### src/rtl/wallace_pkg.sv
// Shared constants and elaboration-time helpers for the Wallace multiplier.
package wallace_pkg;

    // Number of registered stages between operand accept and result.
    localparam int MUL_LATENCY = 3;

    // Partial-product rows: one per multiplier bit plus one constant row
    // carrying the Baugh-Wooley correction bits in signed mode.
    function automatic int pp_rows(input int w);
        return w + 1;
    endfunction

    // Rows left after one layer of 3:2 compression of n rows.
    function automatic int csa_next(input int n);
        if (n < 3) begin
            return n;
        end
        return 2 * (n / 3) + (n % 3);
    endfunction

    // Rows left after k layers of 3:2 compression of n rows.
    function automatic int rows_after(input int n, input int k);
        int r;
        r = n;
        for (int i = 0; i < k; i++) begin
            r = csa_next(r);
        end
        return r;
    endfunction

    // Number of 3:2 layers needed to reduce n rows to two.
    function automatic int csa_levels(input int n);
        int r;
        int l;
        r = n;
        l = 0;
        while (r > 2) begin
            r = csa_next(r);
            l++;
        end
        return l;
    endfunction

endpackage

### src/rtl/csa_3to2.sv
// Row-wide 3:2 carry-save compressor: three W-bit rows in, sum and
// left-shifted carry rows out. Bits shifted past W are dropped because the
// whole tree works modulo 2^W.
module csa_3to2 #(
    parameter int W = 32
) (
    input  logic [W-1:0] x_i,
    input  logic [W-1:0] y_i,
    input  logic [W-1:0] z_i,
    output logic [W-1:0] sum_o,
    output logic [W-1:0] carry_o
);

    logic [W-1:0] maj;

    for (genvar gi = 0; gi < W; gi++) begin : g_fa
        assign sum_o[gi] = x_i[gi] ^ y_i[gi] ^ z_i[gi];
        assign maj[gi]   = (x_i[gi] & y_i[gi]) | (x_i[gi] & z_i[gi]) | (y_i[gi] & z_i[gi]);
    end

    assign carry_o = maj << 1;

endmodule

### src/rtl/wallace_mul_pipe.sv
// Pipelined Wallace-tree multiplier, signed/unsigned per operation, with
// valid/ready flow control and a sideband tag.
//   S1: partial products after the first 3:2 layer
//   S2: two-row carry-save result after the remaining layers
//   S3: carry-propagate sum (product)
// The pipe stalls as a whole whenever a result is waiting and not taken.
module wallace_mul_pipe
    import wallace_pkg::*;
#(
    parameter int WIDTH = 16,
    parameter int TAG_W = 4
) (
    input  logic               clk,
    input  logic               rst,
    input  logic               in_valid,
    output logic               in_ready,
    input  logic [WIDTH-1:0]   a,
    input  logic [WIDTH-1:0]   b,
    input  logic               in_signed,
    input  logic [TAG_W-1:0]   in_tag,
    output logic               out_valid,
    input  logic               out_ready,
    output logic [2*WIDTH-1:0] product,
    output logic [TAG_W-1:0]   out_tag
);

    localparam int PW = 2 * WIDTH;
    localparam int NR = pp_rows(WIDTH);
    localparam int NL = csa_levels(NR);

    // lvl[k] is the input of 3:2 layer k; lout[k] is its output.
    // Layer 0 feeds the S1 register, so lvl[1] comes from s1_q.
    logic [PW-1:0] pp   [0:NR-1];
    logic [PW-1:0] lvl  [0:NL][0:NR-1];
    logic [PW-1:0] lout [0:NL-1][0:NR-1];

    logic [PW-1:0] s1_d [0:NR-1];
    logic [PW-1:0] s1_q [0:NR-1];
    logic [PW-1:0] s2_d [0:1];
    logic [PW-1:0] s2_q [0:1];
    logic [PW-1:0] sum_d;
    logic [PW-1:0] product_q;

    logic [MUL_LATENCY-1:0] vld_q;
    logic [TAG_W-1:0]       tag_q [0:MUL_LATENCY-1];
    logic                   rdy_q;
    logic                   advance;
    logic                   accept;

    assign advance   = ~vld_q[MUL_LATENCY-1] | out_ready;
    assign in_ready  = advance & rdy_q;
    assign accept    = in_valid & in_ready;
    assign out_valid = vld_q[MUL_LATENCY-1];
    assign product   = product_q;
    assign out_tag   = tag_q[MUL_LATENCY-1];

    // Partial products; in signed mode the MSB row/column cross terms are
    // inverted and 2^W + 2^(2W-1) is added (Baugh-Wooley).
    always_comb begin
        for (int r = 0; r < NR; r++) begin
            pp[r] = '0;
        end
        for (int i = 0; i < WIDTH; i++) begin
            for (int j = 0; j < WIDTH; j++) begin
                pp[i][i+j] = (a[j] & b[i]) ^ (in_signed & ((i == WIDTH-1) != (j == WIDTH-1)));
            end
        end
        if (in_signed) begin
            pp[WIDTH][WIDTH] = 1'b1;
            pp[WIDTH][PW-1]  = 1'b1;
        end
    end

    // Wire each layer's input rows.
    for (genvar gi = 0; gi < NR; gi++) begin : g_lvl_lo
        assign lvl[0][gi] = pp[gi];
        assign lvl[1][gi] = s1_q[gi];
        assign s1_d[gi]   = lout[0][gi];
    end

    for (genvar gl = 2; gl <= NL; gl++) begin : g_lvl_hi
        for (genvar gi = 0; gi < NR; gi++) begin : g_row
            assign lvl[gl][gi] = lout[gl-1][gi];
        end
    end

    // Compression layers: groups of three rows go through a CSA, leftover
    // rows pass straight through, unused slots are tied to zero.
    for (genvar gl = 0; gl < NL; gl++) begin : g_layer
        localparam int NIN  = rows_after(NR, gl);
        localparam int NGRP = NIN / 3;
        localparam int NOUT = rows_after(NR, gl + 1);

        for (genvar gi = 0; gi < NGRP; gi++) begin : g_csa
            csa_3to2 #(
                .W(PW)
            ) u_csa (
                .x_i     (lvl[gl][3*gi]),
                .y_i     (lvl[gl][3*gi+1]),
                .z_i     (lvl[gl][3*gi+2]),
                .sum_o   (lout[gl][2*gi]),
                .carry_o (lout[gl][2*gi+1])
            );
        end

        for (genvar gi = 0; gi < NIN - 3*NGRP; gi++) begin : g_pass
            assign lout[gl][2*NGRP+gi] = lvl[gl][3*NGRP+gi];
        end

        for (genvar gi = NOUT; gi < NR; gi++) begin : g_zero
            assign lout[gl][gi] = '0;
        end
    end

    assign s2_d[0] = lvl[NL][0];
    assign s2_d[1] = lvl[NL][1];

    // Final carry-propagate add; the carry beyond 2*WIDTH bits is dropped.
    assign sum_d = s2_q[0] + s2_q[1];

    // Input readiness comes up one clock after reset is released.
    always_ff @(posedge clk or posedge rst) begin
        if (rst) begin
            rdy_q <= 1'b0;
        end else begin
            rdy_q <= 1'b1;
        end
    end

    // S1: capture first-layer rows, tag and valid when the pipe advances.
    always_ff @(posedge clk or posedge rst) begin
        if (rst) begin
            vld_q[0] <= 1'b0;
            tag_q[0] <= '0;
            for (int r = 0; r < NR; r++) begin
                s1_q[r] <= '0;
            end
        end else if (advance) begin
            vld_q[0] <= accept;
            tag_q[0] <= in_tag;
            for (int r = 0; r < NR; r++) begin
                s1_q[r] <= s1_d[r];
            end
        end
    end

    // S2: capture the two carry-save rows.
    always_ff @(posedge clk or posedge rst) begin
        if (rst) begin
            vld_q[1] <= 1'b0;
            tag_q[1] <= '0;
            s2_q[0]  <= '0;
            s2_q[1]  <= '0;
        end else if (advance) begin
            vld_q[1] <= vld_q[0];
            tag_q[1] <= tag_q[0];
            s2_q[0]  <= s2_d[0];
            s2_q[1]  <= s2_d[1];
        end
    end

    // S3: load product and tag only from a valid op so bubbles never show up.
    always_ff @(posedge clk or posedge rst) begin
        if (rst) begin
            vld_q[2]  <= 1'b0;
            tag_q[2]  <= '0;
            product_q <= '0;
        end else if (advance) begin
            vld_q[2] <= vld_q[1];
            if (vld_q[1]) begin
                tag_q[2]  <= tag_q[1];
                product_q <= sum_d;
            end
        end
    end

endmodule

### config.mk
export PLATFORM = asap7
export DESIGN_NAME = wallace_mul_pipe
export DESIGN_NICKNAME = d
export VERILOG_FILES = /design/src/rtl/wallace_pkg.sv /design/src/rtl/csa_3to2.sv /design/src/rtl/wallace_mul_pipe.sv
export SDC_FILE = /design/constraint.sdc
export NUM_CORES = 1
export LEC_CHECK = 0
export BUFFER_PORTS_ARGS = -buffer_cell BUFx2_ASAP7_75t_R
export CELL_PAD_IN_SITES_DETAIL_PLACEMENT = 0
export CELL_PAD_IN_SITES_GLOBAL_PLACEMENT = 1
export CORE_MARGIN = 3
export CORE_UTILIZATION = 47
export CORNER = BC
export CTS_CLUSTER_SIZE = 30
export DETAILED_ROUTE_END_ITERATION = 6
export MAX_ROUTING_LAYER = M5
export PLACE_DENSITY = 0.78
export RECOVER_POWER = 100
export SKIP_LAST_GASP = 1
export SYNTH_ARGS = -nofsm -noshare
export SYNTH_HDL_FRONTEND = slang
export SYNTH_SLANG_ARGS = --single-unit
### constraint.sdc
# times in ps, capacitances in fF
create_clock -name clk -period 735 [get_ports clk]
set_clock_uncertainty 15 [all_clocks]
set_input_delay 147 -clock clk [delete_from_list [all_inputs] [get_ports clk]]
set_output_delay 147 -clock clk [all_outputs]
set_load 0.5 [all_outputs]
### Yosys cells after proc, flatten, opt, wreduce, memory -nomap -nowiden

Index checks and enable logic that the tools add are counted.

| cells by class | value |
|---|---|
| $add $sub $neg | 1 |
| $mul | 0 |
| divide/modulo/power cells | 0 |
| magnitude comparators | 0 |
| equality and inequality tests | 0 |
| shift operators | 0 |
| multiplexer cells | 1 |
| bitwise gates (word level) | 1829 |
| reduce and logical (&&, ||, !) cells | 1 |

Operator list:

| cell | count |
|---|---|
| 1-bit bitwise AND | 927 |
| 1-bit XOR | 500 |
| 1-bit OR | 401 |
| 32-bit adder | 1 |
| 2-bit AND reduction | 1 |
| 1-bit 2-to-1 mux | 1 |
| 1-bit inverter | 1 |

| word-level totals | value |
|---|---|
| register bits | 292 |
| latch bits | 0 |
| RAM bits | 0 |
| bits in read-only memories | 0 |
| bits of input ports | 41 |
| output and inout bits | 38 |
| logic and storage cells | 1854 |
| memories | 0 |

### Longest topological paths before layout

Gate-level depths: netlist (run 1).

| depth | value |
|---|---|
| depth after elaboration | 15 |
| mapped depth | 12 |

### Hierarchy

From an unflattened synthesis (run 1), not the netlist that was laid out.

| second synthesis, totals | value |
|---|---|
| cells, all modules | 3938 |
| area, all modules | 485.733 um^2 |

Modules (own cells, without submodules):

| module | instances | cells each | area an instance (um^2) | sequential area each (um^2) |
|---|---|---|---|---|
| wallace_mul_pipe | 1 | 2483 | 343.140 | 170.207 |
| csa_3to2 | 15 | 97 | 9.506 | 0.000 |

### Least setup slack after synthesis (run 1)

Ideal clock, no wire load.

| path | value |
|---|---|
| path type | input to output |
| start point | in out_ready |
| end point | out in_ready |
| arrival | 222.6 ps |
| required time | 573.0 ps |
| slack | 350.4 ps |
| stages | 4 |
| buffers on the path | 2 |
| cells stage by stage | NOR2x1 > BUFx2 > BUFx2 > NOR2x1 |

| between the ends | value |
|---|---|
| longest elaborated chain between the ends | 2 |

Ends and longest elaborated chain:

| item | RTL line | RTL |
|---|---|---|
| start: declaration | wallace_mul_pipe.sv:22 | `input logic out_ready,` |
| 1-bit OR | wallace_mul_pipe.sv:50 | `assign advance = ~vld_q[MUL_LATENCY-1] \| out_ready;` |
| 1-bit bitwise AND | wallace_mul_pipe.sv:51 | `assign in_ready = advance & rdy_q;` |
| end: declaration | wallace_mul_pipe.sv:16 | `output logic in_ready,` |

Every way passes these cells.

### Worst setup path after layout (run 1)

| path | value |
|---|---|
| start point | in out_ready |
| end point | reg s1_q (netlist bit lvl[3149]) |

| between the ends | value |
|---|---|
| longest elaborated chain between the ends | 1 |

Ends and longest elaborated chain:

| item | RTL line | RTL |
|---|---|---|
| 1-bit OR | wallace_mul_pipe.sv:50 |  |
| end signal: indexed assignment | wallace_mul_pipe.sv:142 | `s1_q[r] <= s1_d[r];` |
| end: declaration | wallace_mul_pipe.sv:38 | `logic [PW-1:0] s1_q [0:NR-1];` |

Every way passes these cells.
A chain may end at the register's enable or synchronous reset.

==> results of run 1 <==
## per-layer routing
metal  vias up  share of wire [%]  track usage (%)
M1        6088                  -                -
M2       10439                 41             18.4
M3         925                 48             14.2
M4          60                9.2             1.45
M5           0                2.3             1.13
M6           0                  0                -
M7           -                  0                -
## power groups by stage
| stage | clock network (uW) | logic (uW) | registers, uW |
|---|---|---|---|
| finish | 468 | 3670 | 1060 |
| global route | 490 | 3860 | 1080 |
| CTS | 474 | 3670 | 1060 |
| detailed placement | 0 | 3670 | 1080 |
| global placement | 0 | 3630 | 1070 |
| floorplan | 0 | 3320 | 1060 |
## path summary, 6_finish.rpt
path,from,end,slack (ps),depth (start not counted)
max,out_ready,lvl[3149]$_DFFE_PP0P_,207,4
min reg2reg,tag_q[9]$_DFFE_PP0P_,tag_q[5]$_DFFE_PP0P_,22,1
max reg2reg,out_valid$_DFFE_PP0P_,lvl[3149]$_DFFE_PP0P_,238,3
max in group asynchronous,rst,lvl[3247]$_DFFE_PP0P_,285,3
min,tag_q[9]$_DFFE_PP0P_,tag_q[5]$_DFFE_PP0P_,22,1
min in group asynchronous,rst,lvl[2940]$_DFFE_PP0P_,152,2
## registers in the layout (all words and copies together) (netlist names)
register / cells
out_valid: 1
tag_q: 8
out_tag: 4
lvl: 187
s2_q: 57
rdy_q: 1
vld_q: 2
product: 32
## worst reg2reg max path, delay by kind of cell, from the launching register on
family | cells | stage delay, ps
flip-flops | 1 | 55
AO/OA/AOI/OAI | 1 | 63
AND/OR/NAND/NOR | 1 | 198
buffers and inverters | 1 | 150
## area by class of cell
| class | count | area [um^2] | share of cell area, % |
|---|---|---|---|
| Timing Repair Buffer | 89 | 6.49 | 2.07 |
| Multi-Input combinational cell | 1364 | 161 | 51.1 |
| Clock buffer | 25 | 6.42 | 2.04 |
| Inverter | 259 | 11.3 | 3.61 |
| Tie cell | 293 | 12.8 | 4.08 |
| Tap cell | 182 | 5.31 | 1.69 |
| Clock inverter | 6 | 0.510 | 0.162 |
| Sequential cell | 292 | 111 | 35.2 |
## cell families (layout without fill, tap and decap cells)
logic type	Yosys count	count (layout)	synth area share [%]
buffers and inverters	373	379	6.75
other	1	293	0.0150
DFF	292	292	38.1
adders and majority gates	223	223	14.9
and+or+nand+nor	641	641	19.3
AOI/OAI and AO/OA	344	344	12.4
xor gates and xnor gates	156	156	8.62
## stage by stage
step / setup WS (ps) / hold WS [ps]
floorplan: 15.6 / 23.5
global placement: 340 / 24.7
detailed placement: 334 / 25.2
finish: 207 / 21.7
CTS: 341 / 19.3
global route: 194 / 21.2
## cells in the final DEF, fill, tap and decap left out, types with 80 or more instances in the layout
master	n
AO21x1	103
TIEHIx1	293
NOR2x1	84
DFFASRHQNx1	292
XNOR2x2	100
BUFx2	93
AOI21x1	80
FAx1	193
OA21x2	121
INVx1	259
NAND2x1	177
AND2x2	310
==> metrics.cfg, run 1 <==
[worst_setup_path]
critPathMostFrequentCell = BUFx2
crit_chain = BUFx2, OR2x2, BUFx2, OA21x2
timing.critical_path.buf_inv = 2
critical_path.max_fanout = 143
arrival_ps = 563
crit_required_ps = 770
worstSetupEndpointType = flop
slowest_stage = OR2x2
setup.worst_path.class = in2reg
critical-path-top-delay-family = simple AND/OR/NAND/NOR gates
max_stage_delay_ps = 189
startpoint_type = input pin

[floorplan]
io_pins = 79
initial_core_util_pct = 47.7
core_area_um2 = 610
row_count = 91
die_width_um = 30.9
die_y_um = 30.9
die_area_um2 = 953

[layout]
fillers = 3193
areaGrowthSynthToFinish_pct = 7.97
drive_above_1_share_pct = 33.4
finalNonFillerCells = 2510
diodes = 0
final_net_count = 2551
post-route-util_pct = 51.5
stdcell_area_um2 = 314

[clock_tree]
cts_sinks = 292
post-cts-setup-buffers = 0
cts_tree = built
path_clk_slew_ps = 13
postCtsHoldBufs = 0
cts_resized = 0
clk_latency_ps = 70
cts_htree_levels = 1
numCtsBuffers = 18
clockRootBuffer = BUFx8
cts.path.max_buffers = 3

[global_route]
grt-ovfl-total = 0
grt_use_total_pct = 9.42
grt_pass1_wl_mm = 9.09
grt_max_degree = 144
grt_pass1_vias = 16405

[placement]
placedCellCount = 2479
placed_cell_area_um2 = 308
io_buffer_count = 78
globalplace.congestion = 0.602
dpl.hpwl_mm = 4.13

[pwr]
powerDensity_nw_per_um2 = 16600
p_sw_uw = 2210
p_int_uw = 2990
vdd_drop_max_uv = 7400
clkPwrFrac_pct = 9.0
p_leak_uw = 0.176
fin_total_pwr_uw = 5200
combPwrFrac_pct = 70.6
sw_frac_of_total_pct = 42.4
p_seq_share_pct = 20.4

[synth]
ys_ff_latch = 292
ys_top_cells_by_count = AND2x2, DFFASRHQNx1, INVx1, FAx1, NAND2x1
synth_top_area_share_pct = 38.1
ys_seq_area_share_pct = 38.1
synth.most_common_cell = AND2x2
synth_area_per_cell_um2 = 0.143
synth_warnings = 1
syn_area_um2 = 291
synth-main-ff-cell = DFFASRHQNx1
async_reset_ff_share_pct = 100
ys_types = 30
synth_area_leaders = DFFASRHQNx1, FAx1, AND2x2
syn_inst = 2030
yosysTopAreaCell = DFFASRHQNx1

[timing]
drv_slew = 433
setup_violations = 0
worst_slew_pin_slew_ps = 500
fmax_mhz = 1890
hold_violations = 0
finalSetupTns_ps = 0
min_period_ps = 528
min_period_over_period_pct = 71.9
relSlewSlack_pct = -56.2
rsz0062_at_grt = false

[route]
drc = 0
postRouteAntennaNets = 0
avgRoutedWirePerCell_um = 2.29
viasPerCell = 6.98
m2Wirelength_mm = 2.34
wl_mm = 5.76
vias = 17512
dr_wl_m4_um = 527
drtIter0Drc = 397
dr.pass1.iters = 4
m3_length_mm = 2.76

[run_status]
violations = capacitance limit, slew limit
run_status = complete, but fails checks

[hold_path]
min_path_type = reg2reg

[job]
maxCapViolations = 4

Power figures use the tool's default switching activity.
==> run 2: changes to the inputs <==
CORE_UTILIZATION = 52   (was 47)
PLACE_DENSITY = 0.81   (was 0.78)
clock period = 490 ps   (was 735 ps; I/O delays follow)
==> metrics.cfg, run 2 (same netlist as run 1, synthesis figures left out) <==
[timing]
worst_slew_pin_slew_ps = 394  ; -106 ps
setup_violations = 0  ; unchanged
min_period_ps = 434
fmax_mhz = 2300
rsz0062_at_grt = false
relSlewSlack_pct = -23.0  ; +33 points
drv_slew = 126  ; -71%
min_period_over_period_pct = 88.6
hold_violations = 0  ; unchanged
finalSetupTns_ps = 0  ; unchanged

[worst_setup_path]
slowest_stage = BUFx2
max_stage_delay_ps = 115  ; -75 ps
crit_chain = BUFx2, INVx1, BUFx2, BUFx2
r2r.worst_path.cells = 4  ; +1
crit_required_ps = 558  ; -212 ps
reg2reg_to = lvl[3088]$_DFFE_PP0P_
critPathMostFrequentCell = BUFx2
startpoint_type = input pin
critical_path.max_fanout = 85  ; -41%
rr_startpoint = out_valid$_DFFE_PP0P_
arrival_ps = 502  ; -61 ps
r2r_slack_ps = 68  ; -170 ps
worstSetupEndpointType = async pin
setup.worst_path.class = in2async

[layout]
fillers = 3028  ; -5.2%
drive_above_1_share_pct = 33.6  ; +0.23 points
areaGrowthSynthToFinish_pct = 8.41
regArea_um2 = 111  ; unchanged
post-route-util_pct = 57.6  ; +6.1 points
diodes = 0  ; unchanged
multiInputGateArea_um2 = 161  ; unchanged
largest_register_ff_count = 187  ; unchanged
stdcell_area_um2 = 315  ; +0.41%
layout_commonest_cell = AND2x2
final_net_count = 2558  ; +0.27%
finalNonFillerCells = 2508  ; -0.080%
final_cell_mix = AND2x2, TIEHIx1, DFFASRHQNx1

[route]
avgRoutedWirePerCell_um = 2.36  ; +3.1%
wl_mm = 5.93  ; +3.0%
viasPerCell = 7.08  ; +1.5%
vias = 17765  ; +1.4%
drc = 0  ; unchanged
drtIter0Drc = 426  ; +7.3%
dr.pass1.iters = 4  ; unchanged
postRouteAntennaNets = 0  ; unchanged

[global_route]
grt_max_degree = 120  ; -17%
grt_pass1_wl_mm = 9.32  ; +2.5%
grt-ovfl-total = 0  ; unchanged
grt_pass1_vias = 16548  ; +0.87%
grt_use_total_pct = 10.5  ; +1.1 points

[floorplan]
initial_core_util_pct = 53.1  ; +5.4 points
die_width_um = 29.7  ; -4.0%
die_y_um = 29.7  ; -4.0%
io_pins = 79  ; unchanged
die_area_um2 = 879  ; -7.8%
core_area_um2 = 548  ; -10%
row_count = 86  ; -5.5%

[run_status]
violations = capacitance limit, slew limit
run_status = complete, but fails checks

[placement]
io_buffer_count = 78  ; unchanged
dpl.hpwl_mm = 4.17  ; +0.96%
placed_cell_area_um2 = 309  ; +0.30%
placedCellCount = 2475  ; -0.16%
globalplace.congestion = 0.622  ; +3.4%

[clock_tree]
path_clk_slew_ps = 13  ; about the same
cts.path.max_buffers = 3  ; unchanged
clk_latency_ps = 70  ; about the same
cts_tree = built
cts_htree_levels = 1  ; unchanged
cts_sinks = 292  ; unchanged
numCtsBuffers = 18  ; unchanged
clockRootBuffer = BUFx8
post-cts-setup-buffers = 0  ; unchanged
cts_resized = 0  ; unchanged
postCtsHoldBufs = 0  ; unchanged

[hold_path]
holdPathEnd = s2_q[33]$_DFFE_PP0P_
min_path_type = reg2reg
hold_depth = 1  ; unchanged
hold_start = lvl[3233]$_DFFE_PP0P_

[pwr]
powerDensity_nw_per_um2 = 24800  ; +50%
vdd_drop_max_uv = 11000  ; +49%
p_leak_uw = 0.178  ; +0.96%
fin_total_pwr_uw = 7830  ; +50%

[job]
maxCapViolations = 1  ; -3

## run 2: cell count changes in the layout (fill, tap and decap cells not counted), sizes merged
cell	delta
INV	-4
BUF	+12
## run 2: area by class of cell
cell class	instances	area share, %
Tap cell	172	1.59
Inverter	259	3.59
Multi-Input combinational cell	1364	50.9
Clock buffer	30	2.36
Sequential cell	292	35.1
Clock inverter	2	0.0509
Timing Repair Buffer	96	2.34
Tie cell	293	4.06
## run 2: through the flow
stage | hold slack [ps] | setup WS [ps]
floorplan | 23.5 | 102
global placement | 24.8 | 117
detailed placement | 25.0 | 113
CTS | 21.6 | 111
global route | 24.1 | 51.3
finish | 23.4 | 55.8
## run 2: metal layers
metal	global-route usage [%]	share of wire (%)	wire, um	vias up
M1	-	-	-	6097
M2	20.9	40	2390	10583
M3	15.7	47	2820	1012
M4	1.51	10	612	73
M5	1.22	1.8	106	0
M6	-	0	0	0
M7	-	0	0	-
## run 2: how the worst max path moves through the flow
stage / from / depth (start not counted) / endpoint / slack [ps]
floorplan: rst / 1 / lvl[2896]$_DFFE_PP0P_ / 102
global placement: lvl[3216]$_DFFE_PP0P_ / 9 / s2_q[17]$_DFFE_PP0P_ / 117
detailed placement: lvl[3216]$_DFFE_PP0P_ / 9 / s2_q[17]$_DFFE_PP0P_ / 113
CTS: lvl[3088]$_DFFE_PP0P_ / 9 / s2_q[17]$_DFFE_PP0P_ / 111
global route: rst / 4 / lvl[2941]$_DFFE_PP0P_ / 51
finish: rst / 4 / s2_q[25]$_DFFE_PP0P_ / 56
## run 2: worst max-delay path, delay by kind of cell
family   cells  cell delay [ps]
buf+inv      4              314
## run 2: report_power, final
group	internal (uW)	switching, uW
registers	1320	274
logic	2770	2710
clock network	422	326
==> run 3: changes to the inputs <==
CORE_UTILIZATION = 47   (was 52)
CTS_BUF_LIST = BUFx8_ASAP7_75t_R   (was not set)
GPL_ROUTABILITY_DRIVEN = 0   (was not set)
PLACE_DENSITY = 0.78   (was 0.81)
clock period = 370 ps   (was 490 ps; I/O delays follow)
==> metrics.cfg, run 3 (same netlist as run 1, synthesis figures left out) <==
[timing]
finalSetupTns_ps = 0  ; unchanged
setup_violations = 0  ; unchanged
hold_violations = 0  ; unchanged
drv_slew = 60  ; -52%
fmax_mhz = 2750
min_period_ps = 364
relSlewSlack_pct = -22.9  ; +0.077 points
min_period_over_period_pct = 98.2
rsz0062_at_grt = true
worst_slew_pin_slew_ps = 393  ; -0.245 ps

[pwr]
combPwrFrac_pct = 70.2  ; +0.2 points
p_int_uw = 6340  ; +40%
powerDensity_nw_per_um2 = 33600  ; +35%
p_sw_uw = 4470  ; +35%
clkPwrFrac_pct = 10.2  ; +0.7 points
sw_frac_of_total_pct = 41.4  ; -0.96 points
p_leak_uw = 0.182  ; +2.5%
p_seq_share_pct = 19.6  ; -0.8 points
vdd_drop_max_uv = 13500  ; +23%

[worst_setup_path]
r2r.worst_path.cells = 10  ; +6
slowest_stage = FAx1
timing.critical_path.buf_inv = 2  ; -2
startpoint_type = flop
reg2reg_to = s2_q[47]$_DFFE_PP0P_
setup.worst_path.class = reg2reg
crit_required_ps = 406  ; -152 ps
worstSetupPathDepth = 10  ; +6
crit_chain = FAx1, INVx1, FAx1, INVx1, FAx1, XNOR2x2, XNOR2x2, XNOR2x2, FAx1, AOI21x1
worstSetupEndpointType = flop
critPathMostFrequentCell = FAx1
max_stage_delay_ps = 51  ; -64 ps
r2r_slack_ps = 6  ; -62 ps
crit_path_start = lvl[2990]$_DFFE_PP0P_
rr_startpoint = lvl[2990]$_DFFE_PP0P_
arrival_ps = 400  ; -103 ps
crit_path_end = s2_q[47]$_DFFE_PP0P_
critical-path-top-delay-family = adder cells
critical_path.max_fanout = 4  ; -95%

[layout]
final_cell_mix = AND2x2, TIEHIx1, DFFASRHQNx1
layout_commonest_cell = AND2x2
post-route-util_pct = 52.7  ; -4.9 points
drive_above_1_share_pct = 35.0  ; +1.4 points
stdcell_area_um2 = 322  ; +2.0%
largest_register_ff_count = 187  ; unchanged
fillers = 3159  ; +4.3%
areaGrowthSynthToFinish_pct = 10.5
final_net_count = 2610  ; +2.0%
diodes = 0  ; unchanged

[global_route]
grt_use_total_pct = 10.0  ; -0.51 points
grt_pass1_wl_mm = 9.52  ; +2.2%
grt_max_degree = 71  ; -41%
grt_pass1_vias = 16699  ; +0.91%
grt-ovfl-total = 0  ; unchanged

[placement]
io_buffer_count = 78  ; unchanged
placed_cell_area_um2 = 312  ; +1.0%
dpl.hpwl_mm = 4.29  ; +2.8%

[hold_path]
min_path_type = in2reg

[run_status]
run_status = complete, but fails checks
violations = capacitance limit, slew limit

[route]
dr.pass1.iters = 7  ; +3
avgRoutedWirePerCell_um = 2.36  ; -0.35%
viasPerCell = 6.97  ; -1.5%
postRouteAntennaNets = 0  ; unchanged
m3_length_mm = 2.86  ; +1.6%
drc = 0  ; unchanged
m2Wirelength_mm = 2.44  ; +2.1%
dr_wl_m4_um = 606  ; -0.98%
drtIter0Drc = 417  ; -2.1%
vias = 18035  ; +1.5%
wl_mm = 6.09  ; +2.7%

[floorplan]
die_width_um = 30.9  ; +4.1%
die_area_um2 = 953  ; +8.4%
io_pins = 79  ; unchanged
core_area_um2 = 610  ; +11%
row_count = 91  ; +5.8%
die_y_um = 30.9  ; +4.1%
initial_core_util_pct = 47.7  ; -5.4 points

[clock_tree]
clockRootBuffer = BUFx8
cts_htree_levels = 2  ; +1
cts_resized = 0  ; unchanged
cts.path.max_buffers = 3  ; unchanged
cts_sinks = 292  ; unchanged
path_clk_slew_ps = 12  ; about the same
clk_latency_ps = 65  ; -5 ps
numCtsBuffers = 37  ; +19
cts_tree = built

[job]
maxCapViolations = 1  ; unchanged

run 3: cell types whose count changed in the layout (fill, tap and decap cells not counted), moves of 2 or more:
cell / change
BUFx16f: -16
BUFx8: +45
BUFx3: +23
BUFx6f: +4
BUFx12: -3
BUFx2: +2
INVx1: +12
run 3: per-stage QoR:
step | setup WS [ps] | power [uW] | cells | hold WS [ps]
after floorplan | 6.25 | 8680 | 2322 | 23.5
after global placement | 3.20 | 9640 | 2514 | 25.1
after detailed placement | 3.03 | 9720 | 2514 | 25.5
after CTS | 3.48 | 10800 | 2583 | 1.81
after global routing | -9.04 | 11200 | 2586 | 2.94
final | 6.50 | 10800 | 2586 | 7.74
run 3: worst min path at each step:
stage | start | end | slack (ps) | depth (start not counted)
finish | in_tag[1] | tag_q[9]$_DFFE_PP0P_ | 8 | 2
global route | in_tag[1] | tag_q[9]$_DFFE_PP0P_ | 3 | 2
floorplan | vld_q[0]$_DFFE_PP0P_ | vld_q[0]$_DFFE_PP0P_ | 24 | 1
detailed placement | lvl[3233]$_DFFE_PP0P_ | s2_q[33]$_DFFE_PP0P_ | 25 | 1
global placement | tag_q[8]$_DFFE_PP0P_ | tag_q[4]$_DFFE_PP0P_ | 25 | 1
CTS | in_tag[1] | tag_q[9]$_DFFE_PP0P_ | 2 | 2
run 3: routing by layer:
layer / GRT usage, % / up-vias / share of wire [%]
M1: - / 6223 / -
M6: - / 0 / 0
M3: 14.6 / 1016 / 47
M4: 1.84 / 115 / 9.9
M5: 1.58 / 0 / 3.0
M7: - / - / 0
M2: 19.5 / 10681 / 40
run 3: area by class of cell:
type	instances	area [um^2]	area share [%]
Tie cell	293	12.8	3.99
Inverter	259	11.3	3.52
Clock inverter	14	0.671	0.209
Multi-Input combinational cell	1364	161	50.0
Timing Repair Buffer	129	10.8	3.35
Tap cell	182	5.31	1.65
Clock buffer	53	9.27	2.88
Sequential cell	292	111	34.4
run 3: timing repair:
item / in CTS / in global routing
pin swaps: 1 / 7
endpoints found under the setup margin: 1 / 5
hold buffers: 0 / 1
setup buffers: 2 / 2
endpoints found under the hold margin: 0 / 2
run 3: power by group through the flow:
| stage | Combinational [uW] | Sequential, uW | Clock, uW |
|---|---|---|---|
| finish | 7590 | 2110 | 1100 |
| global route | 7930 | 2140 | 1150 |
| CTS | 7600 | 2110 | 1110 |
| detailed placement | 7580 | 2140 | 0 |
| global placement | 7510 | 2130 | 0 |
| floorplan | 6590 | 2100 | 0 |
